The PDK used here is IHP SG13G2 with a modified .lib file: the timing, capacitance and power values were changed, while the .lef, .gds and wire RC files are unchanged. All results below are for the modified .lib, and differ from what the original PDK gives.

===== src/rtl/m_logic_arb.sv =====
// m_logic_arb: round-robin arbiter that shares one 2-input bitwise logic unit
// (AND/OR/XOR/NAND) among N_REQ requesters. A winner is picked in IDLE, its
// operands are latched, the unit runs for EXEC_CYC cycles in EXEC, and the
// tagged result is held in RESP until the consumer accepts it.
// Optional build macro LOGIC_ARB_STATS_EN adds per-requester 16-bit
// saturating grant counters on output grant_cnt.
module m_logic_arb #(
    parameter int N_REQ    = 4,
    parameter int W        = 8,
    parameter int EXEC_CYC = 1,
    localparam int IDW     = (N_REQ > 1) ? $clog2(N_REQ) : 1
) (
    input  logic                 clk,
    input  logic                 rst_n,
    input  logic [N_REQ-1:0]     req_valid,
    output logic [N_REQ-1:0]     req_ready,
    input  logic [N_REQ*W-1:0]   req_a,
    input  logic [N_REQ*W-1:0]   req_b,
    input  logic [N_REQ*2-1:0]   req_op,
    output logic                 rsp_valid,
    output logic [IDW-1:0]       rsp_id,
    output logic [W-1:0]         rsp_data,
    input  logic                 rsp_ready
`ifdef LOGIC_ARB_STATS_EN
    ,
    output logic [N_REQ*16-1:0]  grant_cnt
`endif
);

    localparam int CW = (EXEC_CYC > 1) ? $clog2(EXEC_CYC) : 1;

    typedef enum logic [1:0] {IDLE, EXEC, RESP} state_t;

    state_t         state_reg;
    logic [IDW-1:0] ptr_reg;
    logic [W-1:0]   a_reg;
    logic [W-1:0]   b_reg;
    logic [1:0]     op_reg;
    logic [CW-1:0]  cnt_reg;

    logic [W-1:0]   a_arr  [N_REQ];
    logic [W-1:0]   b_arr  [N_REQ];
    logic [1:0]     op_arr [N_REQ];

    logic           grant_found;
    logic [IDW-1:0] grant_idx;
    logic [IDW-1:0] cand_idx;
    int             cand;
    logic [W-1:0]   result;

    // Unpack the flat requester buses into per-requester arrays
    genvar gi;
    generate
        for (gi = 0; gi < N_REQ; gi++) begin : g_unpack
            assign a_arr[gi]  = req_a[gi*W +: W];
            assign b_arr[gi]  = req_b[gi*W +: W];
            assign op_arr[gi] = req_op[gi*2 +: 2];
        end
    endgenerate

    // Round-robin pick: first valid requester after the last grant, wrapping
    always_comb begin
        grant_found = 1'b0;
        grant_idx   = '0;
        cand        = 0;
        cand_idx    = '0;
        for (int k = 1; k <= N_REQ; k++) begin
            cand     = (int'(ptr_reg) + k) % N_REQ;
            cand_idx = IDW'(cand);
            if (!grant_found && req_valid[cand_idx]) begin
                grant_found = 1'b1;
                grant_idx   = cand_idx;
            end
        end
    end

    // Accept pulse only in IDLE, and never while reset is asserted
    always_comb begin
        req_ready = '0;
        if (rst_n && state_reg == IDLE && grant_found) begin
            req_ready[grant_idx] = 1'b1;
        end
    end

    // Shared logic unit operating on the latched operands
    always_comb begin
        result = '0;
        case (op_reg)
            2'b00:   result = a_reg & b_reg;
            2'b01:   result = a_reg | b_reg;
            2'b10:   result = a_reg ^ b_reg;
            default: result = ~(a_reg & b_reg);
        endcase
    end

    // Sequencer: grant and latch, execute, then hold the response until taken
    always_ff @(posedge clk or negedge rst_n) begin
        if (!rst_n) begin
            state_reg <= IDLE;
            ptr_reg   <= IDW'(N_REQ - 1);
            a_reg     <= '0;
            b_reg     <= '0;
            op_reg    <= '0;
            cnt_reg   <= '0;
            rsp_valid <= 1'b0;
            rsp_id    <= '0;
            rsp_data  <= '0;
        end else begin
            case (state_reg)
                IDLE: begin
                    if (grant_found) begin
                        a_reg     <= a_arr[grant_idx];
                        b_reg     <= b_arr[grant_idx];
                        op_reg    <= op_arr[grant_idx];
                        ptr_reg   <= grant_idx;
                        cnt_reg   <= CW'(EXEC_CYC - 1);
                        state_reg <= EXEC;
                    end
                end
                EXEC: begin
                    if (cnt_reg == '0) begin
                        rsp_data  <= result;
                        rsp_id    <= ptr_reg;
                        rsp_valid <= 1'b1;
                        state_reg <= RESP;
                    end else begin
                        cnt_reg <= cnt_reg - CW'(1);
                    end
                end
                RESP: begin
                    if (rsp_ready) begin
                        rsp_valid <= 1'b0;
                        state_reg <= IDLE;
                    end
                end
                default: state_reg <= IDLE;
            endcase
        end
    end

`ifdef LOGIC_ARB_STATS_EN
    // Saturating per-requester grant counters, bumped in the accept cycle
    always_ff @(posedge clk or negedge rst_n) begin
        if (!rst_n) begin
            grant_cnt <= '0;
        end else begin
            for (int i = 0; i < N_REQ; i++) begin
                if (req_ready[i] && grant_cnt[i*16 +: 16] != 16'hFFFF) begin
                    grant_cnt[i*16 +: 16] <= grant_cnt[i*16 +: 16] + 16'd1;
                end
            end
        end
    end
`endif

endmodule


===== config.mk =====
export PLATFORM = ihp-sg13g2
export DESIGN_NAME = m_logic_arb
export DESIGN_NICKNAME = d
export VERILOG_FILES = /design/src/rtl/m_logic_arb.sv
export SDC_FILE = /design/constraint.sdc
export NUM_CORES = 1
export LEC_CHECK = 0
export BUFFER_PORTS_ARGS = -buffer_cell sg13g2_buf_2
export CORE_MARGIN = 24
export CORE_UTILIZATION = 25
export CTS_CLUSTER_DIAMETER = 120
export CTS_CLUSTER_SIZE = 5
export DETAILED_ROUTE_END_ITERATION = 6
export HOLD_SLACK_MARGIN = 0.02
export LIB_FILES = /design/modified/sg13g2_stdcell_typ_1p20V_25C.lib
export PLACE_DENSITY = 0.48
export SLEW_MARGIN = 30
export SYNTH_ARGS = -nofsm -noshare
export SYNTH_HDL_FRONTEND = slang
export SYNTH_SLANG_ARGS = --single-unit

===== constraint.sdc =====
create_clock -name clk -period 2.5 [get_ports clk]
set_clock_uncertainty 0.15 [all_clocks]
set_input_delay 0.125 -clock clk [delete_from_list [all_inputs] [get_ports clk]]
set_output_delay 0.125 -clock clk [all_outputs]
set_load 0.02 [all_outputs]

===== ihp-sg13g2_excerpts/config.mk =====
# From ihp-sg13g2/config.mk (excerpt)
# The design's config.mk overrides what is set with ?=.
export DONT_USE_CELLS += \
sg13g2_lgcp_1 \
sg13g2_sighold \
sg13g2_slgcp_1 \
sg13g2_dfrbp_2
export CORE_MARGIN ?= 17.5
export PLACE_DENSITY ?= 0.65
export MIN_ROUTING_LAYER    ?= Metal2
export MAX_ROUTING_LAYER    ?= Metal5

===== ihp-sg13g2_excerpts/tech.lef =====
# From ihp-sg13g2/lef/sg13g2_tech.lef (excerpt)
LAYER Metal2
  TYPE ROUTING ;
  DIRECTION VERTICAL ;
  PITCH 0.48 ;
  WIDTH 0.20 ;
END Metal2
LAYER Metal3
  TYPE ROUTING ;
  DIRECTION HORIZONTAL ;
  PITCH 0.42 ;
  WIDTH 0.20 ;
END Metal3
LAYER Metal4
  TYPE ROUTING ;
  DIRECTION VERTICAL ;
  PITCH 0.48 ;
  WIDTH 0.20 ;
END Metal4
LAYER Metal5
  TYPE ROUTING ;
  DIRECTION HORIZONTAL ;
  PITCH 0.42 ;
  WIDTH 0.20 ;
END Metal5
# From ihp-sg13g2/lef/sg13g2_stdcell.lef (excerpt)
SITE CoreSite
  CLASS CORE ;
  SIZE 0.48 BY 3.78 ;
END CoreSite

===== ihp-sg13g2_excerpts/setRC.tcl =====
# From ihp-sg13g2/setRC.tcl (excerpt)
# kohm/um and pF/um, for estimates until the routed wires are extracted.
set_layer_rc -layer Metal2 -resistance 2.53519E-03 -capacitance 1.69121E-04
set_layer_rc -layer Metal3 -resistance 1.54329E-03 -capacitance 1.82832E-04
set_layer_rc -layer Metal4 -resistance 6.31424E-04 -capacitance 1.66454E-04
set_layer_rc -layer Metal5 -resistance 6.84051E-04 -capacitance 8.57431E-05
set_wire_rc -signal -resistance 2.07259E-03 -capacitance 1.73072E-04
set_wire_rc -clock -resistance 2.48603E-03 -capacitance 1.44812E-04

===== ihp-sg13g2_excerpts/modified/cells.lib =====
/* modified .lib (not the original values) */
/* An excerpt, not the whole library; the values are the modified ones that the flow read. It holds,
   for a selection of cell families, the type with the most instances after synthesis of the first
   run. Some cells of the worst setup path after synthesis of the first run are included. Some of
   that path's arcs have their delay table, with only the index points near the path's slews and
   loads. Where several tables fit an arc's edges, the slowest sets its delay; tables that set no
   delay on this path are left out. The other tables are samples, cut to their first index points.
   Everything else is left out. */
/* /design/modified/sg13g2_stdcell_typ_1p20V_25C.lib (modified) */
library (sg13g2_stdcell_typ_1p20V_25C) {
  delay_model : table_lookup;
  capacitive_load_unit (1,pf);
  leakage_power_unit : "1pW";
  time_unit : "1ns";
  voltage_unit : "1V";
  nom_voltage : 1.2;
  power_lut_template (POWER_7x7ds1) {
    variable_1 : input_transition_time;
    variable_2 : total_output_net_capacitance;
  }
  lu_table_template (TIMING_DELAY_7x7ds1) {
    variable_1 : input_net_transition;
    variable_2 : total_output_net_capacitance;
  }
  power_lut_template (passive_POWER_7x1ds1) {
    variable_1 : input_transition_time;
  }
  cell (sg13g2_a21oi_1) {
    area : 9.072;
    cell_leakage_power : 105.319;
    pin (Y) {
      direction : "output";
      function : "!((A1*A2)+B1)";
      internal_power () {
        related_pin : "B1";
        rise_power (POWER_7x7ds1) {
          index_1 ("0.0186, 0.0966");
          index_2 ("0.001, 0.0234");
          values ( \
            "0.0025355, 0.00304138", \
            "0.00246829, 0.00276001" \
          );
        }
      }
    }
    pin (A1) {
      direction : "input";
      capacitance : 0.00364684;
    }
    pin (A2) {
      direction : "input";
      capacitance : 0.00368988;
    }
    pin (B1) {
      direction : "input";
      capacitance : 0.00348273;
    }
  }
  cell (sg13g2_a22oi_1) {
    area : 10.8486;
    pin (Y) {
      direction : "output";
      function : "!((A1*A2)+(B1*B2))";
      timing () {
        related_pin : "A2";
        timing_sense : negative_unate;
        timing_type : combinational;
        when : "(A1 * B1)";
        cell_rise (TIMING_DELAY_7x7ds1) {
          index_1 ("0.0186, 0.0966, 0.174");
          index_2 ("0.001, 0.0234");
          values ( \
            "0.0650749, 0.2037", \
            "0.0969234, 0.239508", \
            "0.116861, 0.269566" \
          );
        }
      }
    }
    pin (A1) {
      direction : "input";
      capacitance : 0.00375537;
    }
    pin (A2) {
      direction : "input";
      capacitance : 0.00374578;
    }
    pin (B1) {
      direction : "input";
      capacitance : 0.00367582;
    }
    pin (B2) {
      direction : "input";
      capacitance : 0.00364862;
    }
  }
  cell (sg13g2_and2_1) {
    area : 9.072;
    cell_leakage_power : 144.491;
    pin (X) {
      direction : "output";
      function : "(A*B)";
    }
    pin (A) {
      direction : "input";
      capacitance : 0.00355958;
    }
    pin (B) {
      direction : "input";
      capacitance : 0.00355057;
    }
  }
  cell (sg13g2_and2_2) {
    area : 10.8864;
    pin (X) {
      direction : "output";
      function : "(A*B)";
      timing () {
        related_pin : "A";
        timing_sense : positive_unate;
        timing_type : combinational;
        cell_fall (TIMING_DELAY_7x7ds1) {
          index_1 ("0.0186, 0.0966, 0.174");
          index_2 ("0.001, 0.0468");
          values ( \
            "0.101094, 0.194004", \
            "0.156414, 0.250854", \
            "0.194368, 0.29177" \
          );
        }
      }
    }
    pin (A) {
      direction : "input";
      capacitance : 0.0035541;
    }
    pin (B) {
      direction : "input";
      capacitance : 0.00357451;
    }
  }
  cell (sg13g2_buf_2) {
    area : 9.072;
    cell_leakage_power : 128.897;
    pin (X) {
      direction : "output";
      function : "A";
    }
    pin (A) {
      direction : "input";
      capacitance : 0.00285499;
    }
  }
  cell (sg13g2_buf_4) {
    area : 14.5152;
    pin (X) {
      direction : "output";
      function : "A";
      timing () {
        related_pin : "A";
        timing_sense : positive_unate;
        timing_type : combinational;
        cell_fall (TIMING_DELAY_7x7ds1) {
          index_1 ("0.0966, 0.174");
          index_2 ("0.001, 0.0936");
          values ( \
            "0.11582, 0.191464", \
            "0.144449, 0.222512" \
          );
        }
      }
    }
    pin (A) {
      direction : "input";
      capacitance : 0.00403534;
    }
  }
  cell (sg13g2_dfrbpq_1) {
    area : 48.9888;
    cell_leakage_power : 464.57;
    pin (Q) {
      direction : "output";
      function : "IQ";
      timing () {
        related_pin : "CLK";
        timing_sense : non_unate;
        timing_type : rising_edge;
        cell_fall (TIMING_DELAY_7x7ds1) {
          index_1 ("0.0186, 0.0966, 0.174");
          index_2 ("0.001, 0.0234");
          values ( \
            "0.300856, 0.40778", \
            "0.374193, 0.481363", \
            "0.423495, 0.530609" \
          );
        }
      }
    }
    pin (CLK) {
      direction : "input";
      capacitance : 0.00315744;
      internal_power () {
        rise_power (passive_POWER_7x1ds1) {
          index_1 ("0.0186, 0.0966, 0.174");
          values ( \
            "0.0127038, 0.0122596, 0.0122899" \
          );
        }
      }
    }
    pin (D) {
      direction : "input";
      capacitance : 0.00161837;
    }
    pin (RESET_B) {
      direction : "input";
      capacitance : 0.00579879;
    }
    ff (IQ,IQN) {
      clear : "RESET_B'";
      clocked_on : "CLK";
      next_state : "D";
    }
  }
  cell (sg13g2_inv_1) {
    area : 5.4432;
    cell_leakage_power : 32.1316;
    pin (Y) {
      direction : "output";
      function : "!(A)";
      timing () {
        related_pin : "A";
        timing_sense : negative_unate;
        timing_type : combinational;
        cell_rise (TIMING_DELAY_7x7ds1) {
          index_1 ("0.0186, 0.0966, 0.174");
          index_2 ("0.001, 0.0234, 0.039");
          values ( \
            "0.0265285, 0.109517, 0.165297", \
            "0.0513851, 0.164319, 0.222321", \
            "0.0638025, 0.207729, 0.272496" \
          );
        }
      }
    }
    pin (A) {
      direction : "input";
      capacitance : 0.00381371;
    }
  }
  cell (sg13g2_mux2_1) {
    area : 18.144;
    cell_leakage_power : 229.095;
    pin (X) {
      direction : "output";
      function : "(!S*A0)+(S*A1)";
      timing () {
        related_pin : "A0";
        timing_sense : positive_unate;
        timing_type : combinational;
        cell_rise (TIMING_DELAY_7x7ds1) {
          index_1 ("0.0186, 0.0966");
          index_2 ("0.001, 0.0234, 0.039");
          values ( \
            "0.0839835, 0.159055, 0.206242", \
            "0.121735, 0.19716, 0.24445" \
          );
        }
      }
    }
    pin (A0) {
      direction : "input";
      capacitance : 0.00350349;
    }
    pin (A1) {
      direction : "input";
      capacitance : 0.00363461;
    }
    pin (S) {
      direction : "input";
      capacitance : 0.00636339;
    }
  }
  cell (sg13g2_nand2_1) {
    area : 7.2576;
    cell_leakage_power : 42.2477;
    pin (Y) {
      direction : "output";
      function : "!(A*B)";
    }
    pin (A) {
      direction : "input";
      capacitance : 0.00427118;
    }
    pin (B) {
      direction : "input";
      capacitance : 0.00440762;
    }
  }
  cell (sg13g2_nand3_1) {
    area : 9.072;
    pin (Y) {
      direction : "output";
      function : "!(A*B*C)";
      timing () {
        related_pin : "B";
        timing_sense : negative_unate;
        timing_type : combinational;
        cell_fall (TIMING_DELAY_7x7ds1) {
          index_1 ("0.0966, 0.174, 0.3294");
          index_2 ("0.001, 0.0234, 0.039");
          values ( \
            "0.100712, 0.283293, 0.401999", \
            "0.122475, 0.323356, 0.444136", \
            "0.151818, 0.391829, 0.521987" \
          );
        }
      }
    }
    pin (A) {
      direction : "input";
      capacitance : 0.00426206;
    }
    pin (B) {
      direction : "input";
      capacitance : 0.00445405;
    }
    pin (C) {
      direction : "input";
      capacitance : 0.00440917;
    }
  }
  cell (sg13g2_nor2_1) {
    area : 7.2576;
    cell_leakage_power : 55.5587;
    pin (Y) {
      direction : "output";
      function : "!(A+B)";
      timing () {
        related_pin : "A";
        timing_sense : negative_unate;
        timing_type : combinational;
        cell_rise (TIMING_DELAY_7x7ds1) {
          index_1 ("0.0186, 0.0966");
          index_2 ("0.001, 0.0234, 0.039");
          values ( \
            "0.0549517, 0.226521, 0.344132", \
            "0.0859499, 0.267292, 0.385299" \
          );
        }
      }
    }
    pin (A) {
      direction : "input";
      capacitance : 0.00380085;
    }
    pin (B) {
      direction : "input";
      capacitance : 0.00364882;
    }
  }
  cell (sg13g2_o21ai_1) {
    area : 9.072;
    cell_leakage_power : 134.238;
    pin (Y) {
      direction : "output";
      function : "!((A1+A2)*B1)";
      timing () {
        related_pin : "A1";
        timing_sense : negative_unate;
        timing_type : combinational;
        cell_rise (TIMING_DELAY_7x7ds1) {
          index_1 ("0.0186, 0.0966");
          index_2 ("0.001, 0.0234");
          values ( \
            "0.100262, 0.33544", \
            "0.143022, 0.384048" \
          );
        }
      }
      internal_power () {
        related_pin : "B1";
        rise_power (POWER_7x7ds1) {
          index_1 ("0.0186, 0.0966");
          index_2 ("0.001, 0.0234");
          values ( \
            "0.0022785, 0.00296946", \
            "0.00207216, 0.00265191" \
          );
        }
      }
    }
    pin (A1) {
      direction : "input";
      capacitance : 0.00411329;
    }
    pin (A2) {
      direction : "input";
      capacitance : 0.00407553;
    }
    pin (B1) {
      direction : "input";
      capacitance : 0.00391575;
    }
  }
  cell (sg13g2_or3_1) {
    area : 12.7008;
    cell_leakage_power : 98.7576;
    pin (X) {
      direction : "output";
      function : "(A+B+C)";
      timing () {
        related_pin : "A";
        timing_sense : positive_unate;
        timing_type : combinational;
        cell_rise (TIMING_DELAY_7x7ds1) {
          index_1 ("0.0186, 0.0966, 0.174");
          index_2 ("0.001, 0.0234, 0.039");
          values ( \
            "0.0929612, 0.190364, 0.253306", \
            "0.151836, 0.249807, 0.312692", \
            "0.191864, 0.291407, 0.354237" \
          );
        }
      }
    }
    pin (A) {
      direction : "input";
      capacitance : 0.00394323;
    }
    pin (B) {
      direction : "input";
      capacitance : 0.003842;
    }
    pin (C) {
      direction : "input";
      capacitance : 0.00365268;
    }
  }
}

The following results are with the modified .lib, not the original.
### Word level (Yosys, flattened, before mapping)

Cells that the tools add are included.
Widths: inputs -> output; s select.

| word-level totals | value |
|---|---|
| register bits after elaboration | 34 |
| input bits | 79 |
| output and inout port bits | 15 |
| logic and storage cells | 91 |

| operators by class | value |
|---|---|
| add/subtract/negate cells | 5 |
| $lt $le $gt $ge | 7 |
| eq/ne operators | 7 |
| muxes and demuxes | 39 |
| bitwise operators | 6 |
| reduce and logical (&&, ||, !) cells | 18 |

Operators by type and width:

| operator | number |
|---|---|
| $bmux 8 s2 | 2 |
| $mux 8 | 4 |
| $pmux 8 s3 | 1 |
| $mux 2 | 9 |
| $lt 2x3->1 const B | 5 |
| $mux 1 | 13 |
| $and 8x8->8 | 1 |
| $bmux 1 s2 | 4 |
| $not 8->8 | 1 |
| $or 8x8->8 | 1 |
| $xor 8x8->8 | 1 |
| $logic_and 1x1->1 | 6 |
| $ne 2x2->1 const B | 3 |
| $pmux 2 s3 | 1 |
| $reduce_and 2->1 | 3 |
| $reduce_and 3->1 | 2 |
| $add 2x1->2 const B | 2 |
| $add 2x2->2 const B | 2 |
| $bmux 2 s2 | 1 |
| $eq 2x1->1 const B | 2 |
| $eq 2x2->1 const B | 2 |
| $logic_not 2->1 | 2 |
| $mux 4 | 1 |
| $pmux 1 s2 | 2 |
| other kinds (8) | 11 |

### Logic depth before layout (Yosys ltp)

Gate-level depths: netlist of the first run.

| depth | value |
|---|---|
| depth after elaboration | 18 |
| gate-level depth with buffers | 9 |
| depth with buffers taken out | 6 |

### Least setup slack after synthesis of the first run

OpenSTA, ideal clock, no wires.

| path | value |
|---|---|
| path kind | reg-to-reg |
| start | register ptr_reg[0] |
| end | register a_reg[2] |
| setup time | 0.260 ns |
| arrival | 1.391 ns |
| data required time | 2.090 ns |
| slack | 0.699 ns |
| cell stages (with the launch flop) | 9 |
| path buffers | 3 |
| period minus slack after synthesis | 1.801 ns |
| cell sequence | dfrbpq_1 buf_8 and2_2 o21ai_1 nand3_1 buf_4 buf_16 a22oi_1 o21ai_1 |

| on the way | value |
|---|---|
| cells in the longest elaborated chain, start to end | 17 |
| elaborated cells between the ends (all ways) | 31 |
| those cells by class | add/sub (4); mux (19); bitwise (1); reduce/logical (7) |

RTL lines:

| item | line | source |
|---|---|---|
| from (decl) | 35 | `logic [IDW-1:0] ptr_reg;` |
| from (signal assigned) | 100 | `ptr_reg <= IDW'(N_REQ - 1);` |
| from (signal assigned) | 115 | `ptr_reg <= grant_idx;` |
| $add 2x1->2 | 68 | `cand = (int'(ptr_reg) + k) % N_REQ;` |
| $bmux 1 s2 | 70 | `if (!grant_found && req_valid[cand_idx]) begin` |
| $mux 1 (not written as such) | 70 |  |
| $mux 1 | 70 |  |
| $logic_not 1->1 | 70 |  |
| $logic_and 1x1->1 | 70 |  |
| $mux 1 | 70 |  |
| $logic_not 1->1 | 70 |  |
| $logic_and 1x1->1 | 70 |  |
| $mux 1 | 70 |  |
| $logic_not 1->1 | 70 |  |
| $logic_and 1x1->1 | 70 |  |
| $mux 2 | 70 |  |
| $not 2->3 (not written as such) | 112 | `a_reg <= a_arr[grant_idx];` |
| $bmux 8 s2 | 112 |  |
| $mux 8 (not written as such) (2 in a row) | 112 |  |
| to (signal assigned) | 112 |  |
| to (decl) | 36 | `logic [W-1:0] a_reg;` |

Several ways; a longest one is shown, not always the timed one. The select of a mux whose other input is x is not followed.
A chain may end at the register's enable or synchronous reset.

### Worst setup path after layout of the first run

| path | value |
|---|---|
| start | register ptr_reg[0] |
| end | output req_ready[1] |

| on the way | value |
|---|---|
| cells in the longest elaborated chain, start to end | 18 |
| elaborated cells between the ends (all ways) | 33 |
| those cells by class | add/sub (4); order compare (2); mux (19); reduce/logical (8) |

RTL lines:

| item | line | source |
|---|---|---|
| $add 2x1->2 | 68 |  |
| $bmux 1 s2 | 70 |  |
| $mux 1 (not written as such) | 70 |  |
| $mux 1 | 70 |  |
| $logic_not 1->1 | 70 |  |
| $logic_and 1x1->1 | 70 |  |
| $mux 1 | 70 |  |
| $logic_not 1->1 | 70 |  |
| [... 2 more ...] | -- |  |
| $logic_not 1->1 | 70 |  |
| $logic_and 1x1->1 | 70 |  |
| $mux 2 | 70 |  |
| $lt 2x3->1 (not written as such) or $ge 2x1->1 (tied branches) | 81 | `req_ready[grant_idx] = 1'b1;` |
| $logic_and 1x1->1 (not written as such) | 81 |  |
| $mux 1 (not written as such) | 81 |  |
| $demux 1 s2 | 81 |  |
| $mux 4 * | 80 | `if (rst_n && state_reg == IDLE && grant_found) begin` |
| to (decl) | 16 | `output logic [N_REQ-1:0] req_ready,` |

Mark *: on every way between the ends. The rest lies on a longest branch, timed or not. The select of a mux whose other input is x is not followed.

### The excerpt's cells in the synthesized netlist of the first run

Cells by type:

| library cell | number | area (um^2) |
|---|---|---|
| o21ai_1 | 71 | 644.1 |
| dfrbpq_1 | 33 | 1616.6 |
| nor2_1 | 32 | 232.2 |
| nand2_1 | 30 | 217.7 |
| a21oi_1 | 29 | 263.1 |
| and2_1 | 24 | 217.7 |
| inv_1 | 17 | 92.5 |
| buf_2 | 12 | 108.9 |
| a22oi_1 | 11 | 119.3 |
| nand3_1 | 8 | 72.6 |
| mux2_1 | 7 | 127.0 |
| buf_4 | 5 | 72.6 |
| or3_1 | 1 | 12.7 |
| and2_2 | 1 | 10.9 |
| types not in the excerpt (14) | 79 | 876.4 |
| all cells | 360 | 4684.4 |

### Cell delays on the worst setup path before layout of the first run

OpenSTA, ideal clock, no wires.

| start of the path | value |
|---|---|
| path kind | reg-to-reg |
| launch clock arrival | 0.0000 ns |

Arc by arc:

| library cell | arc | edge in and out | slew at the input (ns) | load (pF) | arc delay (ns) |
|---|---|---|---|---|---|
| dfrbpq_1 | CLK -> Q | rise -> fall | 0.0000 | 0.0092 | 0.3224 |
| buf_8 | A -> X | fall -> fall | 0.0740 | 0.0375 | 0.1188 |
| and2_2 | A -> X | fall -> fall | 0.0362 | 0.0075 | 0.1269 |
| o21ai_1 | A1 -> Y | fall -> rise | 0.0408 | 0.0082 | 0.1889 |
| nand3_1 | B -> Y | rise -> fall | 0.1773 | 0.0039 | 0.1489 |
| buf_4 | A -> X | fall -> fall | 0.1045 | 0.0698 | 0.1751 |
| buf_16 | A -> X | fall -> fall | 0.0787 | 0.0370 | 0.1139 |
| a22oi_1 | A2 -> Y | fall -> rise | 0.0288 | 0.0042 | 0.0893 |
| o21ai_1 | A1 -> Y | rise -> fall | 0.0823 | 0.0016 | 0.1067 |

| end of the path | value |
|---|---|
| arrival | 1.3909 ns |
| data required time | 2.0900 ns |
| slack | 0.6991 ns |

The following results are with the modified .lib, not the original.
==> qor.csv, run 1 <==
metric,value,unit
number of global-route vias before repair,2984,
slew margin rel.,84.1,%
Unique masters post-synth,28,
yosys warns,1,
share of the core filled with cells,31.6,%
critical register-to-register path startpoint,ptr_reg[0],
class of the most critical setup path,register to output port,
Metal3 layer wire length in the routed design,6020,microns
data arrival time of the critical path,1.95,ns
worst min-delay path endpoint,a_reg[1],
Tmin final,2.22,ns
H-tree depth,3,
launch instance of the worst min-delay path,req_a[9],
total power density per cell area,580,nW/um^2
max capacitance violation total,0,
wire length per cell after detailed routing,26.9,microns
fin crit share,88.9,%
post-synth top area cell,sg13g2_dfrbpq_1,
number of antenna-violating nets in the routed design,0,
Clock Sink Count,33,
initial core utilization,25.9,%
global-route wire length before repair,19500,microns
critical-path maximum fanout,8,
top area cells in the synthesized netlist,"sg13g2_dfrbpq_1 (35%), sg13g2_o21ai_1 (14%), sg13g2_a21oi_1 (5.6%)",
worst-margin pin slew,0.398,ns
final weighted congestion in routability-driven placement,0.526,
Pins Over Slew Limit,0,
CTS Buf Count,9,
worst hold stages,4,
aggregate global routing overflow,0,
total standard cell area after synthesis,4680,sq um
remaining routing DRC violations,0,
largest net degree at the start of global routing,9,
total via count in the routed design,2768,
top-count cell post-synth,sg13g2_o21ai_1,
Yosys top cell area share,34.5,%
clock tree from TritonCTS,done,
setup violators final,0,
number of fillers in the final layout,1278,
DP HPWL,11000,microns
setup repair after global routing missed its margin,no,
Most used DFF post-synth,sg13g2_dfrbpq_1,
Reg2Reg Capture Point,b_reg[1],
number of iterations in the first detailed-routing pass,4,
number of DRC violations after detailed-routing iteration 0,92,
Routed Metal2 length,6930,microns
tap cell count,0,
Synth-to-Final Area Change,22.2,%
root buf cell,sg13g2_buf_4,
Placement Rows,35,
Overall Global Routing Usage,5.15,%
core outline area,18100,sq um
Achievable Freq,450,MHz
number of buffers on the longest clock path,2,
max-fanout violation count,0,
Detail Route Metal4 WL,65,microns
Die Wd,185,microns
fraction of final layout cells with drive strength greater than 1,24.2,%
post-route setup TNS,0,ns
antenna violations before repair,0,
clk slew on worst S/H paths,0.05,ns
height of the die,185,microns
average instance area after synthesis,13.0,sq um
Die Footprint,34200,sq um
via count normalized by instance count,5.73,
maximum ir drop on the vdd rail,5.87,mV
highest metal layer with signal wires,Metal4,
number of primary I/O pins,94,
wire length after detailed routing,13000,microns
crit path launch type,register,
outcome,finished clean,
most common library cells after synthesis,"sg13g2_o21ai_1 (71), sg13g2_dfrbpq_1 (33), sg13g2_nor2_1 (32)",
count of mapped cells out of synthesis,360,
Synth Net Count,439,
worst reg-to-reg path cell count,6,
number of input and output port buffers inserted,93,
portion of the post-synthesis area used by sequential elements,34.5,%
Min-Delay Path Class,primary input to register,
count of final hold-check violations,0,
CP Data Required Time,2.23,ns
nature of the critical path endpoint,output port,
static leakage,541,nW
Layout Nets,557,
internal reg-to-reg setup slack,0.28,ns
synthesis-stage register bit count,33,
Antenna Cells,0,
clock insertion delay at the later pin of the skew report,0.27,ns
==> worst max-delay path: stages, from the launching register on <==
cell and delay, ns:
sg13g2_dfrbpq_1 0.53, sg13g2_buf_1 0.25, sg13g2_nand2_1 0.17, sg13g2_a21oi_2 0.26
sg13g2_and4_1 0.33, sg13g2_buf_2 0.14
==> cell usage in the layout (no fill, tap or decap), drive strengths merged, types with 9 or more instances in the layout <==
cell type / instances
o21ai: 71
nor2b: 10
a21o: 9
nor2: 33
inv: 19
and2: 25
nor3: 14
dfrbpq: 33
nand2: 30
a22oi: 11
buf: 149
nand2b: 14
a21oi: 29
==> logic make-up after synthesis <==
group / Yosys count / share of synthesized area, %
AO/OA/AOI/OAI: 128 / 26.8
buffers and inverters: 47 / 9.37
flip-flops: 33 / 34.5
multiplexers: 7 / 2.71
AND/OR/NAND/NOR: 145 / 26.6
==> where the power goes <==
part           internal (mW)  switching [mW]  total (mW)
Combinational          0.662           0.887        1.55
Clock                  0.216           0.143       0.359
Sequential              1.25           0.162        1.41
Total                   2.12            1.19        3.32
==> worst max-delay path by stage <==
stage	slack, ns	start	endpoint	depth (start not counted)
after floorplan	0.70	ptr_reg[0]	a_reg[2]	8
after global placement	0.20	ptr_reg[0]	a_reg[1]	6
after detailed placement	0.18	ptr_reg[0]	a_reg[1]	6
after CTS	0.04	ptr_reg[0]	req_ready[1]	5
after global routing	0.08	ptr_reg[0]	a_reg[2]	6
final	0.28	ptr_reg[0]	req_ready[1]	5
==> metal layers <==
metal / track usage [%] / vias up
Metal5: 0 / -
Metal4: 0 / 0
Metal3: 8.75 / 20
Metal2: 12.2 / 1236
Metal1: - / 1512
==> per-stage QoR <==
stage	hold slack (ns)	worst slack, ns	cells	cell area, sq um	power (mW)
after floorplan	0.125	0.699	360	4680	2.61
after global placement	0.245	0.199	461	5460	2.95
after detailed placement	0.253	0.184	461	5460	2.97
after CTS	0.0227	0.0443	479	5690	3.33
after global routing	0.0267	0.0809	483	5720	3.56
final	0.0321	0.278	483	5720	3.32
==> layout make-up <==
cell class                 count  area [sq um]  area share, %
timing repair buffer         135          1170           20.5
clock buffer                  16           194           3.39
inverter                      19           107           1.87
sequential                    33          1620           28.2
multi-input combinational    280          2630           46.0
==> timing repair <==
action | in CTS | in global routing
setup endpoints to repair | 0 | 12
resized for setup | 0 | 1
hold buffers | 2 | 0
setup buffers | 0 | 4
hold endpoints to repair | 2 | 0
(Power assumes the default switching activity.)
==> inputs of run 2 (changes only) <==
--- a/config.mk
+++ b/config.mk
@@ -14,6 +14,7 @@
 export HOLD_SLACK_MARGIN = 0.02
 export LIB_FILES = /design/modified/sg13g2_stdcell_typ_1p20V_25C.lib
 export PLACE_DENSITY = 0.48
+export SETUP_SLACK_MARGIN = 0.4
 export SLEW_MARGIN = 30
 export SYNTH_ARGS = -nofsm -noshare
 export SYNTH_HDL_FRONTEND = slang
The following results are with the modified .lib, not the original.
==> qor.csv, run 2 (synthesis results as in run 1) <==
metric,value,unit,change
sequential cell area,1620,sq um,about the same
outcome,finished clean,,unchanged
"commonest non-fill, non-tap cell in the layout",sg13g2_buf_2,,unchanged
clock insertion delay at the later pin of the skew report,0.27,ns,about the same
Final WS setup,0.489,ns,was 0.278 ns
root buf cell,sg13g2_buf_4,,unchanged
worst-margin pin slew,0.410,ns,was 0.398 ns
max capacitance violation total,0,,unchanged
Overall Global Routing Usage,5.16,%,was 5.15%
Clock Sink Count,33,,unchanged
wire length after detailed routing,13300,microns,"was 13,000 microns"
footprint of the multi-input gates,2650,sq um,was 2630 sq um
count of final hold-check violations,0,,unchanged
static leakage,535,nW,was 541 nW
Die Footprint,34200,sq um,unchanged
area of all placed cells without fillers,5900,sq um,was 5720 sq um
post-route setup TNS,0,ns,unchanged
number of buffers on the longest clock path,2,,unchanged
Placed Cells incl. Taps,461,,unchanged
total via count in the routed design,2809,,"was 2,768"
share of power burned in registers,41.0,%,was 42.5%
Placement Rows,35,,unchanged
Worst setup startpoint,ptr_reg[0],,unchanged
largest net degree at the start of global routing,9,,unchanged
Hold Slack,0.0321,ns,about the same
share of the core filled with cells,32.6,%,was 31.6%
Clock Power Share,10.5,%,was 10.8%
CP endpoint,a_reg[7],,was req_ready[1]
post-layout power,3.45,mW,was 3.32 mW
fraction of power spent switching nets,35.6,%,was 36.0%
via count normalized by instance count,5.69,,was 5.73
combinational share of power,48.5,%,was 46.7%
Achievable Freq,497,MHz,was 450 MHz
number of antenna-violating nets in the routed design,0,,unchanged
Synth-to-Final Area Change,26.0,%,was 22.2%
number of fillers in the final layout,1277,,"was 1,278"
Pins Over Slew Limit,0,,unchanged
critical register-to-register path startpoint,ptr_reg[0],,unchanged
setup repair after global routing missed its margin,yes,,was no
post-route non-filler standard cell count,494,,was 483
max-fanout violation count,0,,unchanged
height of the die,185,microns,unchanged
remaining routing DRC violations,0,,unchanged
fraction of final layout cells with drive strength greater than 1,27.5,%,was 24.2%
antenna violations before repair,0,,unchanged
critical-path maximum fanout,7,,was 8
highest-count cells in the layout ignoring fill and taps,"sg13g2_buf_2 (107), sg13g2_o21ai_1 (71), sg13g2_buf_1 (38)",,"was sg13g2_buf_2 (103), sg13g2_o21ai_1 (71), sg13g2_buf_1 (37)"
data arrival time of the critical path,1.85,ns,was 1.95 ns
aggregate global routing overflow,0,,unchanged
wire length per cell after detailed routing,26.9,microns,about the same
tap cell count,0,,unchanged
Layout Nets,568,,was 557
global-route wire length before repair,19600,microns,"was 19,500 microns"
class of the most critical setup path,register to register,,was register to output port
clock tree from TritonCTS,done,,unchanged
number of global-route vias before repair,3004,,"was 2,984"
total power density per cell area,584,nW/um^2,was 580 nW/um^2
number of primary I/O pins,94,,unchanged
number of DRC violations after detailed-routing iteration 0,102,,was 92
nature of the critical path endpoint,register,,was output port
Min-Delay Path Class,primary input to register,,unchanged
CTS Buf Count,9,,unchanged
initial core utilization,25.9,%,unchanged
final weighted congestion in routability-driven placement,0.526,,unchanged
"Cell Area, Placed",5460,sq um,unchanged
clk slew on worst S/H paths,0.05,ns,about the same
fin crit share,80.4,%,was 88.9%
DP HPWL,11000,microns,unchanged
worst reg-to-reg path cell count,6,,unchanged
number of iterations in the first detailed-routing pass,4,,unchanged
crit path launch type,register,,unchanged
Die Wd,185,microns,unchanged
Reg2Reg Capture Point,a_reg[7],,was b_reg[1]
slew margin rel.,83.7,%,was 84.1%
setup violators final,0,,unchanged
switching component of the power,1.23,mW,was 1.19 mW
maximum ir drop on the vdd rail,5.87,mV,about the same
Antenna Cells,0,,unchanged
H-tree depth,3,,unchanged
Tmin final,2.01,ns,was 2.22 ns
internal reg-to-reg setup slack,0.49,ns,was 0.28 ns
minimum setup slack after placement,0.184,ns,unchanged
internal portion of total power,2.22,mW,was 2.12 mW
CP Data Required Time,2.33,ns,was 2.23 ns
core outline area,18100,sq um,unchanged
number of input and output port buffers inserted,93,,unchanged
==> run 2: cell types whose count changed in the layout (fill, tap and decap cells not counted), sizes merged <==
cell / change
buf: +11
==> run 2: power groups by stage <==
stage	Clock [mW]	Combinational [mW]	Sequential (mW)
3_3_place_gp	0	1.53	1.42
3_5_place_dp	0	1.55	1.42
6_report	0.361	1.67	1.41
5_1_grt	0.392	1.86	1.44
2_1_floorplan	0	1.20	1.41
4_1_cts	0.366	1.57	1.42
==> run 2: metal layers <==
layer   vias up  wire length, microns  global-route usage, %
Metal1     1538                     -                      -
Metal2     1249                  7150                   12.2
Metal4        0                    66                      0
Metal5        -                     0                      0
Metal3       22                  6080                   8.79
==> run 2: critical path: stages (launching register included) <==
cell and delay (ns):
sg13g2_dfrbpq_2 0.44, sg13g2_and2_2 0.20, sg13g2_o21ai_1 0.22, sg13g2_and2_2 0.29, sg13g2_buf_1 0.12, sg13g2_a22oi_1 0.10
sg13g2_o21ai_1 0.19
==> run 2: layout make-up <==
class                      instances  area share, %
clock buffer                      16           3.29
inverter                          19           1.87
multi-input combinational        280           45.0
sequential                        33           27.5
timing repair buffer             146           22.4
==> run 2: worst min-delay path by stage <==
| stage | startpoint | to | slack [ns] | cells past startpoint |
|---|---|---|---|---|
| 2_1_floorplan | rsp_ready | state_reg[1] | 0.12 | 1 |
| 6_report | req_b[15] | b_reg[7] | 0.03 | 4 |
| 4_1_cts | req_b[15] | b_reg[7] | 0.02 | 4 |
| 3_3_place_gp | rsp_ready | state_reg[1] | 0.25 | 2 |
| 5_1_grt | req_a[9] | a_reg[1] | 0.03 | 4 |
| 3_5_place_dp | rsp_ready | state_reg[1] | 0.25 | 2 |
==> run 2: repair_timing <==
item                                    4_1_cts  5_1_grt
pin swaps                                     1        8
endpoints found under the hold margin         2        0
hold buffers                                  2        0
gates resized for setup                       6       18
endpoints found under the setup margin       23       20
setup buffers                                 2       13
